==> src/rtl/img_lut_loader_pkg.sv <==
// Shared types for the LUT table loader: FSM states, error codes, depth helper.
package img_lut_loader_pkg;

    typedef enum logic [1:0] {
        StIdle,
        StLoad,
        StDiscard
    } lut_load_state_t;

    typedef enum logic [1:0] {
        ErrNone    = 2'd0,
        ErrShort   = 2'd1,
        ErrLong    = 2'd2,
        ErrRestart = 2'd3
    } lut_load_err_t;

    // Number of LUT entries addressed by a px_width-bit pixel.
    function automatic int unsigned lut_depth(input int unsigned px_width);
        return 32'd1 << px_width;
    endfunction

endpackage

==> src/rtl/img_lut_loader.sv <==
// Turns an AXI4-Stream table packet (one entry per beat) into sequential LUT
// write strobes, checks the table framing and reports completion or errors.
module img_lut_loader
    import img_lut_loader_pkg::*;
#(
    parameter int unsigned PxWidth    = 10,
    parameter int unsigned TdataWidth = 16
) (
    input  logic                  clk_i,
    input  logic                  rst_n_i,
    // table stream (slave)
    input  logic                  table_tvalid_i,
    output logic                  table_tready_o,
    input  logic [TdataWidth-1:0] table_tdata_i,
    input  logic                  table_tuser_i,
    input  logic                  table_tlast_i,
    // LUT control port (master)
    output logic                  lut_wr_o,
    output logic [PxWidth-1:0]    lut_addr_o,
    output logic [PxWidth-1:0]    lut_data_o,
    // status
    output logic                  busy_o,
    output logic                  done_o,
    output logic                  err_o,
    output logic [1:0]            err_code_o
);

    // One extra counter bit so a beat arriving after the last entry is visible.
    localparam int unsigned    CntW    = PxWidth + 1;
    localparam logic [CntW-1:0] Depth   = CntW'(lut_depth(PxWidth));
    localparam logic [CntW-1:0] LastIdx = Depth - CntW'(1);

    lut_load_state_t      state_q, state_d;
    logic [CntW-1:0]      cnt_q, cnt_d;
    logic                 wr_q, wr_d;
    logic [PxWidth-1:0]   addr_q, addr_d;
    logic [PxWidth-1:0]   data_q, data_d;
    logic                 busy_q, busy_d;
    logic                 done_q, done_d;
    logic                 err_q, err_d;
    lut_load_err_t        code_q, code_d;

    logic                 beat;
    logic [PxWidth-1:0]   entry;

    // The write port never stalls, so the stream is only held off during reset.
    assign table_tready_o = rst_n_i;
    assign beat           = table_tvalid_i & table_tready_o;
    assign entry          = table_tdata_i[PxWidth-1:0];

    if (TdataWidth > PxWidth) begin : g_pad
        logic unused_tdata_pad;
        assign unused_tdata_pad = ^table_tdata_i[TdataWidth-1:PxWidth];
    end

    // Next-state decode: framing rules applied to each accepted beat.
    always_comb begin
        state_d = state_q;
        cnt_d   = cnt_q;
        wr_d    = 1'b0;
        addr_d  = addr_q;
        data_d  = data_q;
        done_d  = 1'b0;
        err_d   = 1'b0;
        code_d  = ErrNone;
        if (beat) begin
            if (table_tuser_i) begin
                // A first-entry marker always opens a new table at address 0.
                wr_d   = 1'b1;
                addr_d = '0;
                data_d = entry;
                if (table_tlast_i) begin
                    err_d   = 1'b1;
                    code_d  = ErrShort;
                    cnt_d   = '0;
                    state_d = StIdle;
                end else begin
                    cnt_d   = CntW'(1);
                    state_d = StLoad;
                    if (state_q != StIdle) begin
                        err_d  = 1'b1;
                        code_d = ErrRestart;
                    end
                end
            end else begin
                case (state_q)
                    StLoad: begin
                        if (cnt_q == Depth) begin
                            // Table longer than the LUT: drop, never wrap onto addr 0.
                            err_d   = 1'b1;
                            code_d  = ErrLong;
                            cnt_d   = '0;
                            state_d = table_tlast_i ? StIdle : StDiscard;
                        end else begin
                            wr_d   = 1'b1;
                            addr_d = cnt_q[PxWidth-1:0];
                            data_d = entry;
                            if (table_tlast_i) begin
                                cnt_d   = '0;
                                state_d = StIdle;
                                if (cnt_q == LastIdx) begin
                                    done_d = 1'b1;
                                end else begin
                                    err_d  = 1'b1;
                                    code_d = ErrShort;
                                end
                            end else begin
                                cnt_d = cnt_q + CntW'(1);
                            end
                        end
                    end
                    StDiscard: begin
                        if (table_tlast_i) begin
                            state_d = StIdle;
                        end
                    end
                    default: ;
                endcase
            end
        end
        busy_d = (state_d != StIdle);
    end

    // State, counter and registered outputs.
    always_ff @(posedge clk_i or negedge rst_n_i) begin
        if (!rst_n_i) begin
            state_q <= StIdle;
            cnt_q   <= '0;
            wr_q    <= 1'b0;
            addr_q  <= '0;
            data_q  <= '0;
            busy_q  <= 1'b0;
            done_q  <= 1'b0;
            err_q   <= 1'b0;
            code_q  <= ErrNone;
        end else begin
            state_q <= state_d;
            cnt_q   <= cnt_d;
            wr_q    <= wr_d;
            addr_q  <= addr_d;
            data_q  <= data_d;
            busy_q  <= busy_d;
            done_q  <= done_d;
            err_q   <= err_d;
            code_q  <= code_d;
        end
    end

    assign lut_wr_o   = wr_q;
    assign lut_addr_o = addr_q;
    assign lut_data_o = data_q;
    assign busy_o     = busy_q;
    assign done_o     = done_q;
    assign err_o      = err_q;
    assign err_code_o = code_q;

endmodule
==> config.mk <==
export PLATFORM = asap7
export DESIGN_NAME = img_lut_loader
export DESIGN_NICKNAME = d
export VERILOG_FILES = /design/src/rtl/img_lut_loader_pkg.sv /design/src/rtl/img_lut_loader.sv
export SDC_FILE = /design/constraint.sdc
export NUM_CORES = 1
export LEC_CHECK = 0
export ABC_AREA = 1
export BUFFER_PORTS_ARGS = -buffer_cell BUFx3_ASAP7_75t_R
export CAP_MARGIN = 20
export CORE_AREA = 1 1 10.6 10.8
export CORNER = TC
export CTS_CLUSTER_SIZE = 25
export DETAILED_ROUTE_END_ITERATION = 8
export DIE_AREA = 0 0 11.6 11.8
export GPL_ROUTABILITY_DRIVEN = 0
export GPL_TIMING_DRIVEN = 0
export HOLD_SLACK_MARGIN = 2.0
export PLACE_DENSITY_LB_ADDON = 0.25
export SETUP_SLACK_MARGIN = 40.0
export SLEW_MARGIN = 20
export SYNTH_ARGS = -nofsm -noshare
export SYNTH_HDL_FRONTEND = slang
export SYNTH_SLANG_ARGS = --single-unit
==> constraint.sdc <==
# times in ps, capacitances in fF
create_clock -name clk_i -period 550 [get_ports clk_i]
set_input_delay 110 -clock clk_i [delete_from_list [all_inputs] [get_ports clk_i]]
set_output_delay 110 -clock clk_i [all_outputs]
set_load 0.5 [all_outputs]
==> summary by stage, run 1 <==
Status
The run finished with clean final reports.

STA
Setup repair after global routing left no endpoint under its margin. The post-route minimum period is 332.2 ps. Based on the critical path, the design can be clocked at up to 3.011 GHz. The number of hold-slack violations in the final timing report came to 0. For the pin with the worst max-slew slack, the measured transition is 130.1 ps.

The worst clock skew is 6.045 ps. The part of the cycle the worst path needs is 60.39%. The final worst setup slack is 217.8 ps. The setup TNS after final layout is 0 ps. The number of setup violations in the final report is 0. The remaining max-slew budget at the tightest pin is 59.34%.

The number of pins with negative max-slew slack in the final report is 0.

Logic synthesis
The combinational family with the most area after synthesis is simple AND/OR/NAND/NOR gates. The post-synthesis cell type with the largest combined area is DFFASRHQNx1. After synthesis, the most frequently instantiated cells are INVx1 (46), DFFASRHQNx1 (39), NOR2x1 (26).

Summing the areas of all and, or, nand and nor instances in the mapped netlist gives 24.92% of the synthesized area. In this run, synthesis produced a sequential element count of 39. For this run, the number of Yosys warnings is 1.

The predominant post-synthesis flop cell is DFFASRHQNx1. Synthesis instantiated 27 different standard cells from the library. Of all flip-flops after synthesis, the portion carrying an async set or reset was 100.0%. Among all cell types in the netlist, the one instantiated most often is INVx1. In this run the cell area of the synthesized design comes to 32.12 um2. After Yosys synthesis, XOR and XNOR cells account for 0% of the synthesized area. The adder-cell share of the synthesized area is 0%.

Ranked by total cell area, the synthesized netlist is headed by DFFASRHQNx1 (46%), AOI21x1 (7.3%), NOR2x1 (7.1%). Sequential elements use 46.03% of the synthesized area. The average cell area after synthesis is 0.1428 um2.

Synthesis handed over a netlist of 225 instances. The share of the synthesized area in compound gates (AO/OA/AOI/OAI) is 16.25%. The fraction of post-synthesis cell area in the top cell type by area is 46.03%.

Place
The wire-length estimate of the detail-placed layout is 397.7 um. Input and output buffers added on the ports amount to 40. The total placed cells including tap cells is 375.

At the placement stage, the worst setup path has a slack of 184.3 ps. The placement-stage cell area is 39.38 um2.

Worst setup path
The critical path launch point is rst_n_i. The launch instance of the worst register-to-register path is cnt_q[6]$_DFFE_PN0P_. The worst setup path is captured at an output pin. The required time of the critical path is 440 ps. The largest fanout on the critical path is 42. The worst endpoint data arrival time is 222 ps. The startpoint type of the worst setup path is a primary input.

The start-to-end type of the worst setup path is in2out.

Final layout
The share of cells above drive strength 1 is 26.37%. The signed area change from the synthesized netlist to the final layout is 24.42%. The number of fill cells is 494. Summing all non-filler instances in the final layout gives an area of 39.96 um2. The layout net count is 331. The finished layout holds 383 standard cells, fillers aside. The number of antenna diodes is 0.

Floorplanning
The vertical die dimension is 11.80 um. The floorplan step defined a die boundary enclosing 136.9 um2. 48 I/O pins were placed.

The horizontal die dimension is 11.60 um. The row count is 36. The core region is 92.90 um2. The initial utilization of the core area, before any placement, comes to 34.57%.

Clock tree
Clock-pin slew was measured on the worst setup and hold paths at 35 ps. The hold buffer count at CTS is 0. The maximum number of buffers from clock root to sink is 2. The buffer cell driving the clock tree root is BUFx2. The H-tree depth is 2.

TritonCTS built the clock tree. The later pin in the worst-skew pair is clocked with a latency of 54 ps. The CTS sink count is 39. The number of setup buffers added after CTS is 0. The number of gates resized after CTS is 0. The number of clock buffers inserted by TritonCTS is 5.

Routing
The per-cell routed wire length is 1.342 um. The first-pass detailed-route iteration total is 2. The routed design has 514 um of wire. The total vias in the final route is 1958. The count of nets left with antenna violations once routing finished came out at 0.

The number of remaining DRC errors is 0. Using the TritonRoute via totals, the vias-per-cell ratio works out to 5.112. The number of DRC markers in iteration 0 is 30.

GRT
The first global-routing pass estimated 869 um of wire. The via count of the first global-routing pass was 1919. The largest net degree at the start of global routing is 43. The global routing usage summed across all routing layers is 4.888%. The total congestion overflow is 0.

Hold path
In this run the most critical hold path is launched from lut_data_o[8]$_DFFE_PN0P_. The path class of the tightest hold or removal check is reg2reg.

Pwr
The maximum vdd drop is 1.560 mV. For this design the ratio of total power to cell area is 5616 mW/mm2. The leakage power is 28.90 nW. The overall power of the completed layout is 0.2244 mW.

Flow run
The number of maximum-capacitance violations is 0.
-- path summary, 6_finish.rpt --
kind | to | slack [ps] | depth (start not counted)
worst min-delay path | lut_data_o[8]$_DFFE_PN0P_ | 55 | 1
max in group asynchronous | lut_addr_o[8]$_DFFE_PN0P_ | 448 | 1
worst max-delay path | table_tready_o | 218 | 3
worst min register to register | lut_data_o[8]$_DFFE_PN0P_ | 55 | 1
min in group asynchronous | lut_data_o[7]$_DFFE_PN0P_ | 67 | 1
worst max register to register | cnt_q[9]$_DFFE_PN0P_ | 270 | 7
-- flip-flops by register name, indices dropped and copies added, names as in the netlist --
register and flops:
done_o 1, err_code_o 2, busy_o 1, lut_data_o 10, state_q 2, lut_addr_o 10, err_o 1, cnt_q 11
lut_wr_o 1
-- per-layer routing --
metal | up-vias | global-route usage (%) | wire length, um
M1 | 812 | - | -
M2 | 1056 | 11.32 | 218
M3 | 74 | 9.786 | 237
M4 | 16 | 1.628 | 44
M5 | 0 | 1.195 | 13
M6 | 0 | 0 | 0
M7 | - | 0 | 0
-- power by group --
part	total [mW]	leakage, nW	switching, mW	internal [mW]
Sequential	0.0926	6.21	0.00952	0.0831
Combinational	0.0916	22.1	0.0483	0.0432
Clock	0.0402	0.563	0.0276	0.0126
-- kinds of logic after synthesis --
| kind of cell | after synthesis |
|---|---|
| AO/OA/AOI/OAI | 42 |
| buffers and inverters | 64 |
| flip-flops | 39 |
| AND/OR/NAND/NOR | 79 |
| other | 1 |
-- placed cells by master (no fill, tap or decap), types with 2 or more instances in the layout --
cell type,netlist,final
NAND3x1,5,5
DFFASRHQNx1,39,39
TIEHIx1,1,39
BUFx2,2,8
OR2x2,2,2
NOR3x1,3,3
AND3x1,6,6
AOI21x1,20,20
AND2x2,4,4
NOR2x1,26,26
INVx3,1,3
BUFx3,2,42
OR3x1,2,2
OAI21x1,6,6
BUFx6f,7,7
OAI22x1,10,10
NOR2x2,3,3
OA21x2,4,4
BUFx4f,5,5
INVx1,46,46
NAND2x1,25,25
-- critical path, cell delays in order --
cell   delay [ps]
BUFx3          55
BUFx2          38
BUFx3          16
-- stage by stage --
stage / hold slack (ps) / utilization [%]
after floorplan: 55.35 / -
after global placement: 57.24 / 42.39
after detailed placement: 57.22 / 42.39
after CTS: 55.25 / 43.02
after global routing: 56.64 / 43.02
final: 54.90 / 43.02
-- area by class of cell --
class | instances | area, um2 | share of cell area [%]
tie | 39 | 1.706 | 4.269
inverter | 48 | 2.143 | 5.363
clock inverter | 2 | 0.1458 | 0.3648
timing repair buffer | 40 | 3.499 | 8.756
clock buffer | 6 | 0.4374 | 1.094
multi-input combinational | 121 | 13.22 | 33.09
buffer | 16 | 1.925 | 4.816
sequential | 39 | 14.78 | 36.99
tap | 72 | 2.100 | 5.254
Power figures use the tool's default switching activity.
==> run 2: changes to the inputs <==
- clock period: 550 -> 285 ps (I/O delays scaled with it)
==> run 2 against run 1 <==
Cell area grew 7.0%. Global-route usage grew 0.24 points. Setup slack lost 180 ps. Utilization grew 3.0 points. Sequential power grew 93%. Worst hold slack lost 49 ps.
==> summary by stage, run 2 (synthesis results as in run 1) <==
Status
The run finished with clean final reports.

Floorplanning
From bottom edge to top edge, the die measures 11.80 um. The top-level I/O count is 48. The area enclosed by the die boundary is 136.9 um2. The placeable core region is 92.90 um2. The initialized floorplan defines 36 standard-cell rows.

Once the floorplan was initialized, standard cells occupied 34.57% of the core. In this run the horizontal extent of the chip is 11.60 um.

GRT
The via count of the first global-routing pass is 2040. Entering global routing, the biggest net connects 43 pins. The global routing usage summed across all routing layers is 5.126%. The first-pass GRT wire length is 906 um. Global routing finished with a remaining overflow of 0.

Place
Once placement completed, the tool counted placed cells totaling 375. Once placement finished, the instance area stood at 39.44 um2. The post-place setup slack is -29.10 ps. The post-detailed-placement half-perimeter wirelength is 395 um. During placement, the flow inserted port buffers numbering 40.

Routing
Dividing the detail-routed via count by the number of cells gives 5.049. The first detailed-routing pass ran for 3 iterations. The total vias in the final route is 2050. The number of remaining DRC errors is 0. The remaining antenna violation count after routing is 0. The per-cell routed wire length is 1.318 um. The first routing iteration left 32 violations. Summed over all layers, the routed wires come to 535 um.

Worst setup path
The setup path with the least slack is of type reg2reg. Data on the critical path arrives at its endpoint at 283 ps. On the worst path, the slowest cell contributes a delay of 64 ps.

The most frequent cell on the critical path is NOR2x2. The kind of capture point of the worst setup path is a register. Walking the worst path, the cells encountered are BUFx6f -> NOR2x2 -> NAND2x1 -> NOR2x2 -> NAND2x2 -> OR2x2 -> AND3x2. For this design, the slowest cell found on the critical path is DFFASRHQNx1. The number of buffer and inverter stages on the critical path is 1. The top cell family by delay on the critical path is simple AND/OR/NAND/NOR gates. The required time of the critical path is 322 ps. The startpoint type of the worst setup path is a register. The largest fanout on the critical path is 7.

Flow run
Across the run, the number of max-cap violations was 0.

Final layout
From synthesis to final layout, the design area changed by 33.09%. Ranked by flip-flop count, first place goes to cnt_q. The multi-input combinational cells in the finished layout cover a total of 13.52 um2. The layout net count is 355. After filler insertion, the fill cell instance count of the layout stands at 508. The flip-flop count of the largest register after layout is 11. The number of standard cells in the layout, taps in and fillers out is 406. Across the whole layout, storage elements account for 14.78 um2. The final non-filler cell area is 42.75 um2.

Leaving out fill and tap cells, the most frequent cell in the layout is BUFx3. The repair_antennas step left the layout with diodes totalling 0. In the layout the commonest cells are BUFx3 (63), INVx1 (44), DFFASRHQNx1 (39), TIEHIx1 (39), NOR2x1 (26). The share of cells above drive strength 1 is 33.53%.

Clock tree
The number of hold buffers added after CTS was 0. After clock tree synthesis, the clock-pin slew on the worst setup and hold paths is 34 ps. The number of clock buffers inserted by TritonCTS is 5.

The CTS tree is done. The root buffer cell chosen for the clock tree is BUFx2. The worst-skew pair later-pin latency is 53 ps. Counting every sink on the clock net gives 39. CTS built an H-tree with a depth of 2. The clock passes through at most 2 buffers.

Pwr
The power density of the placed cells is 11040 mW/mm2. The overall power of the completed layout is 0.4719 mW. The leakage power is 34.32 nW. The maximum vdd drop is 3.165 mV.

STA
Across the routed clock network, the largest skew measured is 4.495 ps. Setup repair after global routing could not meet its margin everywhere. For the pin with the worst max-slew slack, the measured transition is 98.96 ps. The number of pins with negative max-slew slack in the final report was 0. The number of setup violations in the final report is 0. Derived from the worst setup path, the maximum achievable clock frequency is 4.072 GHz. The final worst setup slack is 39.45 ps. Of the available clock period, the critical path in the final layout requires 86.16%. The remaining max-slew budget at the tightest pin is 69.08%. The number of hold-slack violations in the final timing report is 0. The post-route minimum period is 245.6 ps.

Hold path
The worst hold path class is in2async.
-- run 2: changes by cell type in the layout (fill, tap and decap cells not counted), sizes merged --
cell / change
BUF: +25
INV: -2
-- run 2: stage by stage --
stage / hold WS [ps] / util [%] / setup TNS (ps)
global route: 7.842 / 46.01 / 0
finish: 6.146 / 46.01 / 0
global placement: 57.23 / 42.45 / -561.2
detailed placement: 57.48 / 42.45 / -565.3
CTS: 15.08 / 44.57 / 0
floorplan: 35.84 / - / 0
-- run 2: power breakdown --
part	switching, mW	internal, mW
logic	0.0990	0.0997
registers	0.0182	0.161
clock network	0.0502	0.0443
-- run 2: final timing paths --
| kind | startpoint | end | slack, ps | depth (start not counted) |
|---|---|---|---|---|
| hold / removal | rst_n_i | lut_data_o[8]$_DFFE_PN0P_ | 6 | 1 |
| hold reg to reg | lut_addr_o[0]$_DFFE_PN0P_ | lut_addr_o[0]$_DFFE_PN0P_ | 55 | 1 |
| min in group clk_i | table_tdata_i[0] | lut_data_o[0]$_DFFE_PN0P_ | 16 | 3 |
| setup / recovery | cnt_q[0]$_DFFE_PN0P_ | cnt_q[8]$_DFFE_PN0P_ | 39 | 7 |
| max in group asynchronous | rst_n_i | lut_addr_o[9]$_DFFE_PN0P_ | 247 | 1 |
| setup reg to reg | cnt_q[0]$_DFFE_PN0P_ | cnt_q[8]$_DFFE_PN0P_ | 39 | 7 |
-- run 2: metal layers --
layer	part of all wire [%]	global-route usage (%)	wire length, um	vias up
M7	0	0	0	-
M6	0	0	0	0
M5	2.6	1.440	14	0
M4	8.4	1.948	45	16
M3	47	9.877	251	77
M2	42	11.95	223	1098
M1	-	-	-	859
-- run 2: timing repair --
item,4_1_cts,5_1_grt
gates cloned,0,1
setup buffers,12,11
hold endpoints to repair,0,0
resized for setup,6,8
endpoints found under the setup margin,33,30
pin swaps,2,2
-- run 2: area by class of cell --
| cell class | instances | share of cell area (%) |
|---|---|---|
| Inverter | 48 | 5.082 |
| Sequential cell | 39 | 34.58 |
| Buffer | 16 | 4.911 |
| Clock buffer | 7 | 1.739 |
| Multi-Input combinational cell | 121 | 31.62 |
| Tap cell | 72 | 4.911 |
| Tie cell | 39 | 3.990 |
| Timing Repair Buffer | 64 | 13.17 |
